$ cat src/rtl/clock_ctrl_pkg.sv
// Shared definitions for the digital clock sequencer.
//
// Contents:
//   MODE_W  - width of the state / display mode code
//   FIELD_W - width of the seconds and minutes counter values
//   state_t - sequencer states; the encoding is also the mode code
//             presented to the display mux (ST_SET_AL_* are only
//             reachable when ALARM_EDIT_EN is defined)
package clock_ctrl_pkg;

    localparam int MODE_W  = 3;
    localparam int FIELD_W = 6;

    typedef enum logic [MODE_W-1:0] {
        ST_RUN        = 3'd0,
        ST_SET_HR     = 3'd1,
        ST_SET_MIN    = 3'd2,
        ST_SET_SEC    = 3'd3,
        ST_SET_AL_HR  = 3'd4,
        ST_SET_AL_MIN = 3'd5
    } state_t;

endpackage

$ cat src/rtl/clock_tick_gen.sv
// Free-running divider producing a one-cycle tick every DIV enabled cycles.
//
// Ports:
//   clk   - system clock
//   reset - asynchronous, active-high reset (count to 0)
//   en    - count enable; tick is only produced while enabled
//   clr   - synchronous clear, overrides en
//   tick  - high for the single cycle in which count == DIV-1
module clock_tick_gen #(
    parameter int DIV = 4
) (
    input  logic clk,
    input  logic reset,
    input  logic en,
    input  logic clr,
    output logic tick
);

    localparam int CW = (DIV > 1) ? $clog2(DIV) : 1;
    localparam logic [CW-1:0] LAST = CW'(DIV - 1);

    logic [CW-1:0] count;

    always_ff @(posedge clk or posedge reset) begin
        if (reset) begin
            count <= '0;
        end else if (clr) begin
            count <= '0;
        end else if (en) begin
            count <= (count == LAST) ? '0 : count + 1'b1;
        end
    end

    assign tick = en & (count == LAST);

endmodule

$ cat src/rtl/clock_set_ctrl.sv
// Sequencer for the seconds / minutes / hours counters of the digital clock.
// In RUN it produces the 1 Hz tick and the sec -> min -> hr carry chain; in
// the SET modes timekeeping is frozen and the selected field is stepped up or
// down from the debounced buttons. All outputs are registered; enables are
// one-cycle pulses the cycle after the causing event.
//
// Optional build macro: ALARM_EDIT_EN adds the SET_AL_HR / SET_AL_MIN states
// (mode 4 / 5) and the al_hr_en / al_min_en outputs.
//
// Ports:
//   clk, reset            - clock, asynchronous active-high reset
//   btn_mode              - advance edit mode (wins over up/down)
//   btn_up, btn_down      - step selected field up / down (both = no action)
//   sec_count, min_count  - current counter values, read on the tick cycle
//   sec_en, min_en, hr_en - counter enables
//   inc_dec               - 0 count up, 1 count down (shared)
//   mode                  - current state code for the display mux
//   blink_on              - display enable for the field being edited
//   al_hr_en, al_min_en   - alarm counter enables (ALARM_EDIT_EN only)
module clock_set_ctrl
    import clock_ctrl_pkg::*;
#(
    parameter int TICK_DIV  = 100000000,
    parameter int BLINK_DIV = 25000000,
    parameter int SEC_N     = 60,
    parameter int MIN_N     = 60,
    parameter int HR_N      = 24
) (
    input  logic               clk,
    input  logic               reset,
    input  logic               btn_mode,
    input  logic               btn_up,
    input  logic               btn_down,
    input  logic [FIELD_W-1:0] sec_count,
    input  logic [FIELD_W-1:0] min_count,
    output logic               sec_en,
    output logic               min_en,
    output logic               hr_en,
    output logic               inc_dec,
    output logic [MODE_W-1:0]  mode,
    output logic               blink_on
`ifdef ALARM_EDIT_EN
    ,
    output logic               al_hr_en,
    output logic               al_min_en
`endif
);

    if (TICK_DIV < 4 || BLINK_DIV < 2 || SEC_N > 64 || MIN_N > 64 || HR_N > 64) begin : g_bad_params
        $error("clock_set_ctrl: parameter out of range");
    end

    state_t state, next_state;
    logic   tick, blink_tick, state_change, step;
    logic   sec_en_d, min_en_d, hr_en_d, inc_dec_d;
`ifdef ALARM_EDIT_EN
    logic   al_hr_en_d, al_min_en_d;
`endif

    // Exactly one of up/down pressed; both together cancel out.
    assign step         = btn_up ^ btn_down;
    assign state_change = (next_state != state);

    // 1 Hz prescaler: runs only in RUN and restarts from 0 whenever RUN is
    // (re)entered, so the first tick lands TICK_DIV cycles after entry.
    clock_tick_gen #(.DIV(TICK_DIV)) u_sec_tick (
        .clk   (clk),
        .reset (reset),
        .en    (state == ST_RUN),
        .clr   ((state != ST_RUN) | state_change),
        .tick  (tick)
    );

    // Blink phase divider: restarts on every state change.
    clock_tick_gen #(.DIV(BLINK_DIV)) u_blink_tick (
        .clk   (clk),
        .reset (reset),
        .en    (state != ST_RUN),
        .clr   (state_change),
        .tick  (blink_tick)
    );

    always_comb begin
        next_state = state;
        sec_en_d   = 1'b0;
        min_en_d   = 1'b0;
        hr_en_d    = 1'b0;
        inc_dec_d  = 1'b0;
`ifdef ALARM_EDIT_EN
        al_hr_en_d  = 1'b0;
        al_min_en_d = 1'b0;
`endif
        case (state)
            ST_RUN: begin
                // Timekeeping continues on the cycle btn_mode is taken.
                sec_en_d = tick;
                min_en_d = tick & (sec_count == FIELD_W'(SEC_N - 1));
                hr_en_d  = min_en_d & (min_count == FIELD_W'(MIN_N - 1));
                if (btn_mode) next_state = ST_SET_HR;
            end
            ST_SET_HR: begin
                if (btn_mode) next_state = ST_SET_MIN;
                else if (step) begin
                    hr_en_d   = 1'b1;
                    inc_dec_d = btn_down;
                end
            end
            ST_SET_MIN: begin
                if (btn_mode) next_state = ST_SET_SEC;
                else if (step) begin
                    min_en_d  = 1'b1;
                    inc_dec_d = btn_down;
                end
            end
            ST_SET_SEC: begin
`ifdef ALARM_EDIT_EN
                if (btn_mode) next_state = ST_SET_AL_HR;
`else
                if (btn_mode) next_state = ST_RUN;
`endif
                else if (step) begin
                    sec_en_d  = 1'b1;
                    inc_dec_d = btn_down;
                end
            end
`ifdef ALARM_EDIT_EN
            ST_SET_AL_HR: begin
                if (btn_mode) next_state = ST_SET_AL_MIN;
                else if (step) begin
                    al_hr_en_d = 1'b1;
                    inc_dec_d  = btn_down;
                end
            end
            ST_SET_AL_MIN: begin
                if (btn_mode) next_state = ST_RUN;
                else if (step) begin
                    al_min_en_d = 1'b1;
                    inc_dec_d   = btn_down;
                end
            end
`endif
            default: next_state = ST_RUN;
        endcase
    end

    always_ff @(posedge clk or posedge reset) begin
        if (reset) begin
            state     <= ST_RUN;
            sec_en    <= 1'b0;
            min_en    <= 1'b0;
            hr_en     <= 1'b0;
            inc_dec   <= 1'b0;
            blink_on  <= 1'b1;
`ifdef ALARM_EDIT_EN
            al_hr_en  <= 1'b0;
            al_min_en <= 1'b0;
`endif
        end else begin
            state   <= next_state;
            sec_en  <= sec_en_d;
            min_en  <= min_en_d;
            hr_en   <= hr_en_d;
            inc_dec <= inc_dec_d;
`ifdef ALARM_EDIT_EN
            al_hr_en  <= al_hr_en_d;
            al_min_en <= al_min_en_d;
`endif
            if (state_change || state == ST_RUN) blink_on <= 1'b1;
            else if (blink_tick)                 blink_on <= ~blink_on;
        end
    end

    // The state register doubles as the registered mode code.
    assign mode = state;

endmodule

$ cat config.mk
export PLATFORM = ihp-sg13g2
export DESIGN_NAME = clock_set_ctrl
export DESIGN_NICKNAME = d
export VERILOG_FILES = /design/src/rtl/clock_ctrl_pkg.sv /design/src/rtl/clock_tick_gen.sv /design/src/rtl/clock_set_ctrl.sv
export SDC_FILE = /design/constraint.sdc
export NUM_CORES = 1
export LEC_CHECK = 0
export BUFFER_PORTS_ARGS = -buffer_cell sg13g2_buf_2
export CAP_MARGIN = 30
export CORE_UTILIZATION = 55
export CTS_CLUSTER_DIAMETER = 80
export CTS_CLUSTER_SIZE = 4
export DETAILED_ROUTE_END_ITERATION = 8
export PLACE_DENSITY = 0.73
export SLEW_MARGIN = 15
export SYNTH_ARGS = -nofsm -noshare
export SYNTH_HDL_FRONTEND = slang
export SYNTH_SLANG_ARGS = --single-unit
$ cat constraint.sdc
create_clock -name clk -period 3.08 [get_ports clk]
set_input_delay 0.616 -clock clk [delete_from_list [all_inputs] [get_ports clk]]
set_output_delay 0.616 -clock clk [all_outputs]
set_load 0.03 [all_outputs]
==> impl_metrics.csv, run 1 <==
group,metric,value,unit
outcome,status,"finished with violations",
outcome,violations,"fanout limit",
cts,cts_tree,"built",
floorplan,n_tap_cell,0,
timing,rsz0062_at_grt,"no",
synthesis,synth-seq-cells,59,
synthesis,synth_compound_area_share,3.99,%
synthesis,synth-simple-area-share,31.7,%
drt,vias,2468,
synthesis,ys_seq_area_share,50.4,%
critical_path,slowest_delay,0.31,ns
timing,fmax,637,MHz
finish,num_antenna_cells,0,
power_and_ir_drop,peakVddDrop,1.74,mV
timing,drv_fanout,1,
timing,post-route-worst-setup-slack,1.51,ns
critical_path,critPathBufInv,2,
floorplan,initial_core_util,57.3,%
hold_path,worstHoldPathType,"reg -> reg",
timing,slew_violations,0,
critical_path,end_kind,"flop",
cts,postCtsSetupBuffers,0,
synthesis,ys_top_cells_by_area,"dfrbpq_1 (50%), nor2_1 (6.6%), xor2_1 (5.3%), xnor2_1 (5.1%), nand4_1 (4.4%)",
drt,avgViaCountPerCell,6.20,
drt,ant_nets,0,
synthesis,yosysWarnings,1,
grt,antenna_found_initial,0,
critical_path,start_kind,"flop",
timing,fin_skew,0.00563,ns
timing,finalSetupViolations,0,
cts,cts_buffers,17,
finish,fillers,485,
synthesis,syn_area,5740,µm²
synthesis,synth_comb_area_leader,"simple AND/OR/NAND/NOR gates",
floorplan,die_x,137,µm
finish,num-nets-final,412,
placed_design,placedCellCount,376,
cts,clock_path_buffers,2,
hold_path,hold_depth,2,
timing,post-route-min-period,1.57,ns
grt,grt_remaining_overflow,0,
floorplan,ios,25,
drt,first_iter_violations,163,
synthesis,syn-num-nets,363,
cts,cts_sinks,59,
timing,finalSetupTns,0,ns
grt,grt_pass1_vias,2380,
synthesis,yosys.area.top_type_share,50.4,%
power_and_ir_drop,p_leak,260,nW
placed_design,place_hpwl,6490,µm
timing,tightest_slew,0.371,ns
timing,finalCritPeriodShare,50.9,%
floorplan,core,10000,µm²
critical_path,critPathSlowestCell,"nor2_1",
critical_path,critPathKind,"reg -> reg",
cts,clk_pin_slew,0.03,ns
drt,drcViolationCount,0,
critical_path,cp_max_fo,8,
critical_path,rr_worst_depth,6,
grt,grt.total_usage,6.67,%
critical_path,required,3.28,ns
cts,cts_hold_buf,0,
placed_design,port-buffer-count,23,
cts,cts_root_buf,"buf_4",
placed_design,pre_cts_slack,1.44,ns
cts,h-tree-depth,4,
grt,grt_pass1_wl,14500,µm
floorplan,die_h,137,µm
finish,drive_gt1_share,11.3,%
synthesis,synthMuxAreaShare,0,%
grt,grt_max_degree,17,
job,maxCapViolCount,0,
critical_path,path_cells,"nor2_1, buf_2, nand2b_1, nand2b_1, buf_1, nor2_1",
drt,wire_per_inst,21.7,µm
synthesis,avgSynthCellArea,16.6,µm²
drt,dr.pass1.iters,4,
finish,area_growth,11.5,%
finish,finalNonFillerCells,398,
synthesis,synth-xor-area-share,10.4,%
placed_design,place.gp.congestion,0.443,
timing,hold_viol,0,
synthesis,netlist.top_cell.by_area,"dfrbpq_1",
floorplan,placementRows,26,
synthesis,yosysUniqueCellTypes,29,
floorplan,die-area,18800,µm²
power_and_ir_drop,power_density,298,nW/µm²
synthesis,syn_inst,346,
drt,totalWireLength,8650,µm
critical_path,worstPathArrival,1.77,ns
critical_path,path_depth,6,
cts,clkLatencyLatePin,0.33,ns
critical_path,path_delay_family,"simple AND/OR/NAND/NOR gates",
cts,cts_resized,0,
timing,slew_headroom,85.2,%
-- synthesized netlist by cell type, drive strengths merged --
cell / number
nor2b: 4
or2: 3
and4: 10
or4: 6
a22oi: 1
xnor2: 20
o21ai: 10
nand2b: 12
xor2: 21
nor4: 10
buf: 18
and2: 8
or3: 4
nand2: 28
and3: 3
nand3: 20
inv: 8
nand3b: 2
a21oi: 14
nor2: 53
nor3: 8
dfrbpq: 59
tielo: 1
nand4: 23
-- cells by family after synthesis --
logic type | count (synthesis)
AO/OA/AOI/OAI | 25
other | 1
AND/OR/NAND/NOR | 194
flip-flops | 59
buffers and inverters | 26
XOR/XNOR | 41
-- routing by layer --
metal	routed length, µm	track usage, %
Metal3	3390	8.87
Metal2	5000	19.2
Metal5	0	0
Metal4	264	0
-- stage by stage --
stage               area [µm²]  hold slack (ns)  util (%)  power (mW)
floorplan                 5740            0.285         -        1.24
global placement          5980            0.310      59.8        1.31
detailed placement        5980            0.312      59.8        1.31
CTS                       6400            0.322      64.0        1.92
global route              6400            0.330      64.0        1.98
finish                    6400            0.322      64.0        1.91
-- worst reg2reg max path: cells and delay by family, from the launching register on --
kind                   cells  stage delay (ns)
and+or+nand+nor            4             0.81
DFF                        1             0.23
buffers and inverters      2             0.40
-- sequential cells by signal, indices dropped and copies added (netlist names) --
register            flops
u_blink_tick.count     25
hr_en                   1
u_sec_tick.count       27
min_en                  1
blink_on                1
sec_en                  1
inc_dec                 1
mode                    2
-- worst paths after layout --
kind	startpoint	to	slack, ns
min reg2reg	u_sec_tick.count[24]$_DFF_PP0_	u_sec_tick.count[24]$_DFF_PP0_	0.32
max reg2reg	mode[1]$_DFF_PP0_	u_sec_tick.count[18]$_DFF_PP0_	1.51
max in group asynchronous	reset	blink_on$_DFFE_PP1P_	1.79
max	mode[1]$_DFF_PP0_	u_sec_tick.count[18]$_DFF_PP0_	1.51
min in group asynchronous	reset	u_sec_tick.count[1]$_DFF_PP0_	0.60
min	u_sec_tick.count[24]$_DFF_PP0_	u_sec_tick.count[24]$_DFF_PP0_	0.32
-- where the power goes --
group	switching, mW	internal, mW
Combinational	0.125	0.0595
Sequential	0.0235	1.09
Clock	0.212	0.395
-- placed cells by master (no fill, tap or decap) --
cell type  synthesis  final
a21oi_1           14     14
a22oi_1            1      1
and2_1             8      8
and3_1             3      3
and4_1            10     10
buf_1             10     24
buf_2              7     24
buf_4              1      1
buf_8              0     16
dfrbpq_1          59     59
inv_1              8     13
nand2_1           28     28
nand2b_1          12     12
nand3_1           20     20
nand3b_1           2      2
nand4_1           23     23
nor2_1            52     52
nor2_2             1      1
nor2b_1            4      4
nor3_1             8      8
nor4_1             8      8
nor4_2             2      2
o21ai_1           10     10
or2_1              3      3
or3_1              3      3
or3_2              1      1
or4_1              6      6
tielo              1      1
xnor2_1           20     20
xor2_1            21     21
-- area by class of cell --
| class | count | area, µm² | area share [%] |
|---|---|---|---|
| Clock inverter | 5 | 27.2 | 0.426 |
| Sequential cell | 59 | 2890 | 45.2 |
| Multi-Input combinational cell | 260 | 2640 | 41.3 |
| Timing Repair Buffer | 48 | 392 | 6.13 |
| Inverter | 8 | 43.5 | 0.681 |
| Tie cell | 1 | 7.26 | 0.113 |
| Clock buffer | 17 | 392 | 6.13 |
Power figures use the tool's default switching activity.
==> inputs of run 2 (changes only) <==
--- a/config.mk
+++ b/config.mk
@@ -7,11 +7,11 @@
 export LEC_CHECK = 0
 export BUFFER_PORTS_ARGS = -buffer_cell sg13g2_buf_2
 export CAP_MARGIN = 30
-export CORE_UTILIZATION = 55
+export CORE_UTILIZATION = 54
 export CTS_CLUSTER_DIAMETER = 80
 export CTS_CLUSTER_SIZE = 4
 export DETAILED_ROUTE_END_ITERATION = 8
-export PLACE_DENSITY = 0.73
+export PLACE_DENSITY = 0.75
 export SLEW_MARGIN = 15
 export SYNTH_ARGS = -nofsm -noshare
 export SYNTH_HDL_FRONTEND = slang
==> constraint.sdc (replaced) <==
create_clock -name clk -period 1.4 [get_ports clk]
set_input_delay 0.28 -clock clk [delete_from_list [all_inputs] [get_ports clk]]
set_output_delay 0.28 -clock clk [all_outputs]
set_load 0.03 [all_outputs]
==> run 2 against run 1 <==
The run still ends with fanout limit unresolved. Wire length grew 6.0%. Total power grew 120%. Hold slack lost 0.24 ns. Final cell count grew 7.0%. Sequential cell count is the same. Combinational power grew 150%. Global-route usage grew 0.48 points. Critical endpoint is now blink_on$_DFFE_PP1P_. Largest cell class unchanged. Highest routed layer is now Metal5.
==> impl_metrics.csv, run 2 (synthesis results as in run 1) <==
group,metric,value,unit
cts,cts_tree,"built",
drt,dr.pass1.iters,4,
floorplan,placementRows,26,
cts,cts_root_buf,"buf_4",
finish,final_cell_mix,"dfrbpq_1 (59), nor2_1 (52), buf_1 (43)",
finish,top_register,"u_sec_tick.count",
drt,avgViaCountPerCell,6.13,
floorplan,ios,25,
finish,design_area,6630,µm²
timing,slew_violations,0,
grt,grt_pass1_vias,2640,
finish,area_growth,15.7,%
critical_path,crit_top_cell,"buf_2",
grt,grt.total_usage,7.15,%
grt,antenna_found_initial,0,
timing,hold_viol,0,
floorplan,die-area,19100,µm²
drt,wire_per_inst,21.5,µm
critical_path,critPathKind,"reg -> reg",
critical_path,critPathBufInv,3,
drt,drt-metal2-wl,5410,µm
finish,mostFrequentLayoutCell,"dfrbpq_1",
hold_path,worstHoldPathType,"in -> reg",
critical_path,start_kind,"flop",
cts,clk_pin_slew,0.03,ns
critical_path,required,1.60,ns
timing,finalCritPeriodShare,92.9,%
power_and_ir_drop,power_density,638,nW/µm²
placed_design,port-buffer-count,23,
cts,h-tree-depth,4,
timing,tightest_slew,0.275,ns
floorplan,core,10100,µm²
cts,cts_buffers,17,
grt,grt_max_degree,17,
cts,clkLatencyLatePin,0.33,ns
timing,finalSetupViolations,0,
grt,grt_pass1_wl,15600,µm
job,maxCapViolCount,0,
critical_path,worstPathArrival,1.50,ns
critical_path,critPathSlowestCell,"dfrbpq_1",
timing,slew_headroom,89.0,%
critical_path,slowest_delay,0.21,ns
finish,largest_reg_flops,27,
outcome,status,"finished with violations",
drt,first_iter_violations,155,
finish,num_antenna_cells,0,
drt,route.metal4.wl,255,µm
drt,metal3_length,3490,µm
drt,totalWireLength,9180,µm
floorplan,n_tap_cell,0,
timing,post-route-min-period,1.30,ns
timing,fmax,769,MHz
placed_design,placed_area,6150,µm²
critical_path,path_delay_family,"simple AND/OR/NAND/NOR gates",
cts,cts_sinks,59,
placed_design,place_hpwl,7070,µm
drt,ant_nets,0,
critical_path,path_cells,"nand3_1, buf_2, nor2_1, nand4_1, buf_2, buf_1, xnor2_1, nor3_1",
cts,cts_hold_buf,0,
drt,vias,2612,
critical_path,end_kind,"flop",
timing,fin_skew,0.00397,ns
drt,drcViolationCount,0,
finish,num-nets-final,440,
critical_path,cp_max_fo,7,
power_and_ir_drop,peakVddDrop,7.01,mV
grt,grt_remaining_overflow,0,
power_and_ir_drop,p_leak,248,nW
placed_design,place.gp.congestion,0.436,
timing,holdWs,0.0800,ns
timing,drv_fanout,1,
outcome,violations,"fanout limit",
cts,clock_path_buffers,2,
floorplan,die_h,138,µm
floorplan,initial_core_util,56.8,%
finish,drive_gt1_share,13.1,%
floorplan,die_x,138,µm
==> run 2: changes by cell type in the layout (fill, tap and decap cells not counted) <==
cell | before | now
buf_1 | 24 | 43
buf_4 | 1 | 3
buf_2 | 24 | 31
a21oi_2 | 0 | 1
inv_2 | 0 | 1
inv_1 | 13 | 12
a21oi_1 | 14 | 13
==> run 2: final timing paths <==
check / from / slack (ns) / depth (start not counted) / endpoint
max: u_blink_tick.count[0]$_DFFE_PP0P_ / 0.1 / 8 / blink_on$_DFFE_PP1P_
min: btn_up / 0.08 / 2 / inc_dec$_DFF_PP0_
max reg2reg: u_blink_tick.count[0]$_DFFE_PP0P_ / 0.1 / 8 / blink_on$_DFFE_PP1P_
min reg2reg: u_blink_tick.count[14]$_DFFE_PP0P_ / 0.32 / 2 / u_blink_tick.count[14]$_DFFE_PP0P_
max in group asynchronous: reset / 0.81 / 4 / u_sec_tick.count[22]$_DFF_PP0_
min in group asynchronous: reset / 0.16 / 2 / u_sec_tick.count[2]$_DFF_PP0_
==> run 2: layout make-up <==
type,instances,area (µm²)
Clock buffer,17,392
Clock inverter,5,27.2
Fill cell,504,3460
Inverter,8,45.4
Multi-Input combinational cell,260,2650
Sequential cell,59,2890
Tie cell,1,7.26
Timing Repair Buffer,76,622
==> run 2: timing repair <==
| item | in CTS | in global routing |
|---|---|---|
| setup endpoints to repair | 0 | 24 |
| hold endpoints to repair | 0 | 0 |
| setup buffers | 0 | 6 |
| gates resized for setup | 0 | 3 |
==> run 2: metrics by stage <==
stage               total power [mW]  setup WS (ns)  instances  setup TNS [ns]  util, %
global placement                2.91         0.0437        398               0     61.0
detailed placement              2.92         0.0333        398               0     61.0
floorplan                       2.73          0.238        346               0        -
CTS                             4.26         0.0241        420               0     65.1
finish                          4.23         0.0989        426               0     65.7
global route                    4.40        -0.0269        426         -0.0331     65.7
==> run 2: layer usage <==
metal / track usage, % / share of wire (%) / up-vias
Metal5: 0 / 0.21 / -
Metal2: 20.3 / 59 / 1147
Metal1: - / - / 1402
Metal4: 0 / 2.8 / 2
Metal3: 9.67 / 38 / 61
==> run 2: power by group <==
part	internal [mW]	switching [mW]
combinational	0.158	0.299
sequential	2.40	0.0319
clock	0.870	0.474
==> inputs of run 3 (changes only) <==
--- a/config.mk
+++ b/config.mk
@@ -5,13 +5,14 @@
 export SDC_FILE = /design/constraint.sdc
 export NUM_CORES = 1
 export LEC_CHECK = 0
+export ABC_AREA = 1
 export BUFFER_PORTS_ARGS = -buffer_cell sg13g2_buf_2
 export CAP_MARGIN = 30
-export CORE_UTILIZATION = 54
+export CORE_UTILIZATION = 53
 export CTS_CLUSTER_DIAMETER = 80
 export CTS_CLUSTER_SIZE = 4
 export DETAILED_ROUTE_END_ITERATION = 8
-export PLACE_DENSITY = 0.75
+export PLACE_DENSITY = 0.74
 export SLEW_MARGIN = 15
 export SYNTH_ARGS = -nofsm -noshare
 export SYNTH_HDL_FRONTEND = slang
==> run 3 against run 2 <==
The flow finishes with violations (fanout limit, setup timing). Wire length increased by 4.1%. Via count increased by 6.2%. Final cell count increased by 19%.
==> impl_metrics.csv, run 3 <==
group,metric,value,unit
finish,design_area,6990,µm²
power_and_ir_drop,p_switching,0.861,mW
grt,grt_pass1_wl,15600,µm
timing,post-route-worst-setup-slack,-0.219,ns
drt,vias,2775,
floorplan,die_h,135,µm
floorplan,die-area,18300,µm²
synthesis,syn_inst,355,
grt,grt_pass1_vias,2694,
power_and_ir_drop,p_seq_share,56.0,%
finish,top_register,"u_sec_tick.count",
power_and_ir_drop,p_sw_share,19.6,%
critical_path,rr_worst_depth,16,
synthesis,synthMuxAreaShare,0,%
critical_path,end_kind,"flop",
synthesis,ys_seq_area_share,54.4,%
critical_path,cp_max_fo,2,
finish,largest_reg_flops,27,
synthesis,syn-num-nets,372,
power_and_ir_drop,internal-power,3.53,mW
timing,rsz0062_at_grt,"yes",
drt,first_iter_violations,230,
placed_design,placed_area,6080,µm²
floorplan,n_tap_cell,0,
drt,avgViaCountPerCell,5.46,
timing,post-route-min-period,1.62,ns
hold_path,worstHoldPathType,"in -> reg",
synthesis,synth_most_common_cell,"inv_1",
synthesis,synth-simple-area-share,31.8,%
placed_design,place_hpwl,6920,µm
drt,wire_per_inst,18.8,µm
power_and_ir_drop,p_leak,221,nW
drt,drcViolationCount,0,
grt,grt_remaining_overflow,0,
drt,totalWireLength,9550,µm
timing,finalCritPeriodShare,116,%
hold_path,hold_depth,2,
power_and_ir_drop,peakVddDrop,7.13,mV
synthesis,synth-seq-cells,59,
power_and_ir_drop,finalPower,4.39,mW
floorplan,initial_core_util,54.2,%
cts,h-tree-depth,4,
cts,cts_tree,"built",
synthesis,yosysWarnings,1,
floorplan,placementRows,26,
synthesis,synth_compound_area_share,5.76,%
cts,cts_buffers,17,
timing,slew_violations,0,
finish,drive_gt1_share,23.8,%
placed_design,port-buffer-count,23,
timing,finalSetupViolations,22,
finish,num_antenna_cells,0,
cts,cts_hold_buf,0,
cts,clkLatencyLatePin,0.33,ns
cts,cts_sinks,59,
timing,fmax,618,MHz
critical_path,worstPathArrival,1.81,ns
synthesis,ys_top_cells_by_area,"dfrbpq_1 (54%), nand2_1 (6.4%), nor2_1 (6.4%), inv_1 (6.3%), nor3_1 (5.5%)",
synthesis,yosysUniqueCellTypes,26,
synthesis,synthFlopType,"dfrbpq_1",
power_and_ir_drop,clock_power_share,32.9,%
cts,clock_path_buffers,2,
power_and_ir_drop,power_density,628,nW/µm²
finish,area_growth,31.4,%
synthesis,syn_area,5320,µm²
synthesis,netlist.top_cell.by_area,"dfrbpq_1",
floorplan,ios,25,
drt,ant_nets,0,
synthesis,synthTopCellsByCount,"inv_1 (62), dfrbpq_1 (59), nand2_1 (47), nor2_1 (47), nor3_1 (32)",
synthesis,synth_comb_area_leader,"simple AND/OR/NAND/NOR gates",
synthesis,avgSynthCellArea,15.0,µm²
job,maxCapViolCount,0,
grt,grt.total_usage,7.60,%
timing,drv_fanout,1,
outcome,violations,"fanout limit, setup timing",
synthesis,yosys.area.top_type_share,54.4,%
floorplan,die_x,135,µm
drt,dr.pass1.iters,4,
critical_path,required,1.59,ns
finish,mostFrequentLayoutCell,"buf_1",
timing,slew_headroom,90.5,%
timing,tightest_slew,0.239,ns
grt,grt_max_degree,17,
placed_design,place.gp.congestion,0.558,
grt,antenna_found_initial,0,
timing,fin_skew,0.00397,ns
cts,cts_root_buf,"buf_4",
critical_path,critPathKind,"reg -> reg",
outcome,status,"finished with violations",
finish,num-nets-final,513,
finish,final_cell_mix,"buf_1 (95), inv_1 (58), dfrbpq_1 (53)",
floorplan,core,9810,µm²
timing,hold_viol,0,
power_and_ir_drop,power_frac_comb,11.1,%
critical_path,start_kind,"flop",
cts,clk_pin_slew,0.03,ns
synthesis,synth-xor-area-share,0.819,%
[run 3: critical path: stages (launching register included)]
cell and delay (ns):
dfrbpq_2 0.19, nand2_2 0.06, inv_2 0.04, nand2_2 0.06
nor2_2 0.06, nand3_1 0.12, buf_1 0.11, nor2b_1 0.06
nand4_1 0.12, nor2_1 0.09, nand3_1 0.09, nand3b_1 0.16
nor2_2 0.11, nand2_2 0.07, nand2_2 0.03, nand3_1 0.07
o21ai_1 0.06
[run 3: what timing repair did]
item,4_1_cts,5_1_grt
resized for setup,18,39
setup endpoints to repair,24,36
pin swaps,11,17
endpoints found under the hold margin,0,0
setup buffers,26,36
cloned,0,0
[run 3: area by class of cell]
type / count / area [µm²]
flip-flops and latches: 59 / 2900
fillers: 448 / 2830
multi-input cells: 227 / 2200
repair buffers: 127 / 1030
clock buffers: 26 / 457
inverters: 63 / 365
clock inverters: 5 / 27.2
tie cells: 1 / 7.26
[run 3: final timing paths]
| check | start | endpoint | slack, ns |
|---|---|---|---|
| worst min register to register | u_sec_tick.count[15]$_DFF_PP0_ | u_sec_tick.count[15]$_DFF_PP0_ | 0.31 |
| worst max register to register | u_blink_tick.count[0]$_DFFE_PP0P_ | u_blink_tick.count[18]$_DFFE_PP0P_ | -0.22 |
| max in group asynchronous | reset | u_sec_tick.count[22]$_DFF_PP0_ | 0.76 |
| worst max-delay path | u_blink_tick.count[0]$_DFFE_PP0P_ | u_blink_tick.count[18]$_DFFE_PP0P_ | -0.22 |
| min in group asynchronous | reset | u_sec_tick.count[5]$_DFF_PP0_ | 0.20 |
| worst min-delay path | btn_up | inc_dec$_DFF_PP0_ | 0.08 |
[run 3: cell families after synthesis]
kind of cell	count (synthesis)
XOR/XNOR	3
buffers and inverters	68
AND/OR/NAND/NOR	192
flip-flops	59
other	1
AO/OA/AOI/OAI	32
[run 3: metrics by stage]
stage	setup WS [ns]	std cells	util, %	TNS [ns]	hold slack (ns)
after floorplan	-0.296	355	-	-3.59	0.247
after global placement	-0.158	448	62.0	-1.68	0.280
after detailed placement	-0.189	448	62.0	-2.69	0.297
after CTS	-0.185	502	69.4	-2.81	0.0700
after global routing	-0.412	508	71.2	-7.59	0.0677
final	-0.219	508	71.2	-3.28	0.0815
[run 3: layer usage]
metal	vias up	global-route usage [%]	wire, µm
Metal5	-	0	0
Metal4	0	0.0776	204
Metal3	46	11.3	3900
Metal2	1228	20.1	5450
Metal1	1501	-	-
[run 3: power groups by stage]
stage | Sequential, mW | Clock [mW] | Combinational, mW
after floorplan | 2.51 | 0 | 0.202
after CTS | 2.46 | 1.46 | 0.465
after global routing | 2.47 | 1.55 | 0.536
after global placement | 2.48 | 0 | 0.445
after detailed placement | 2.48 | 0 | 0.454
final | 2.46 | 1.44 | 0.487
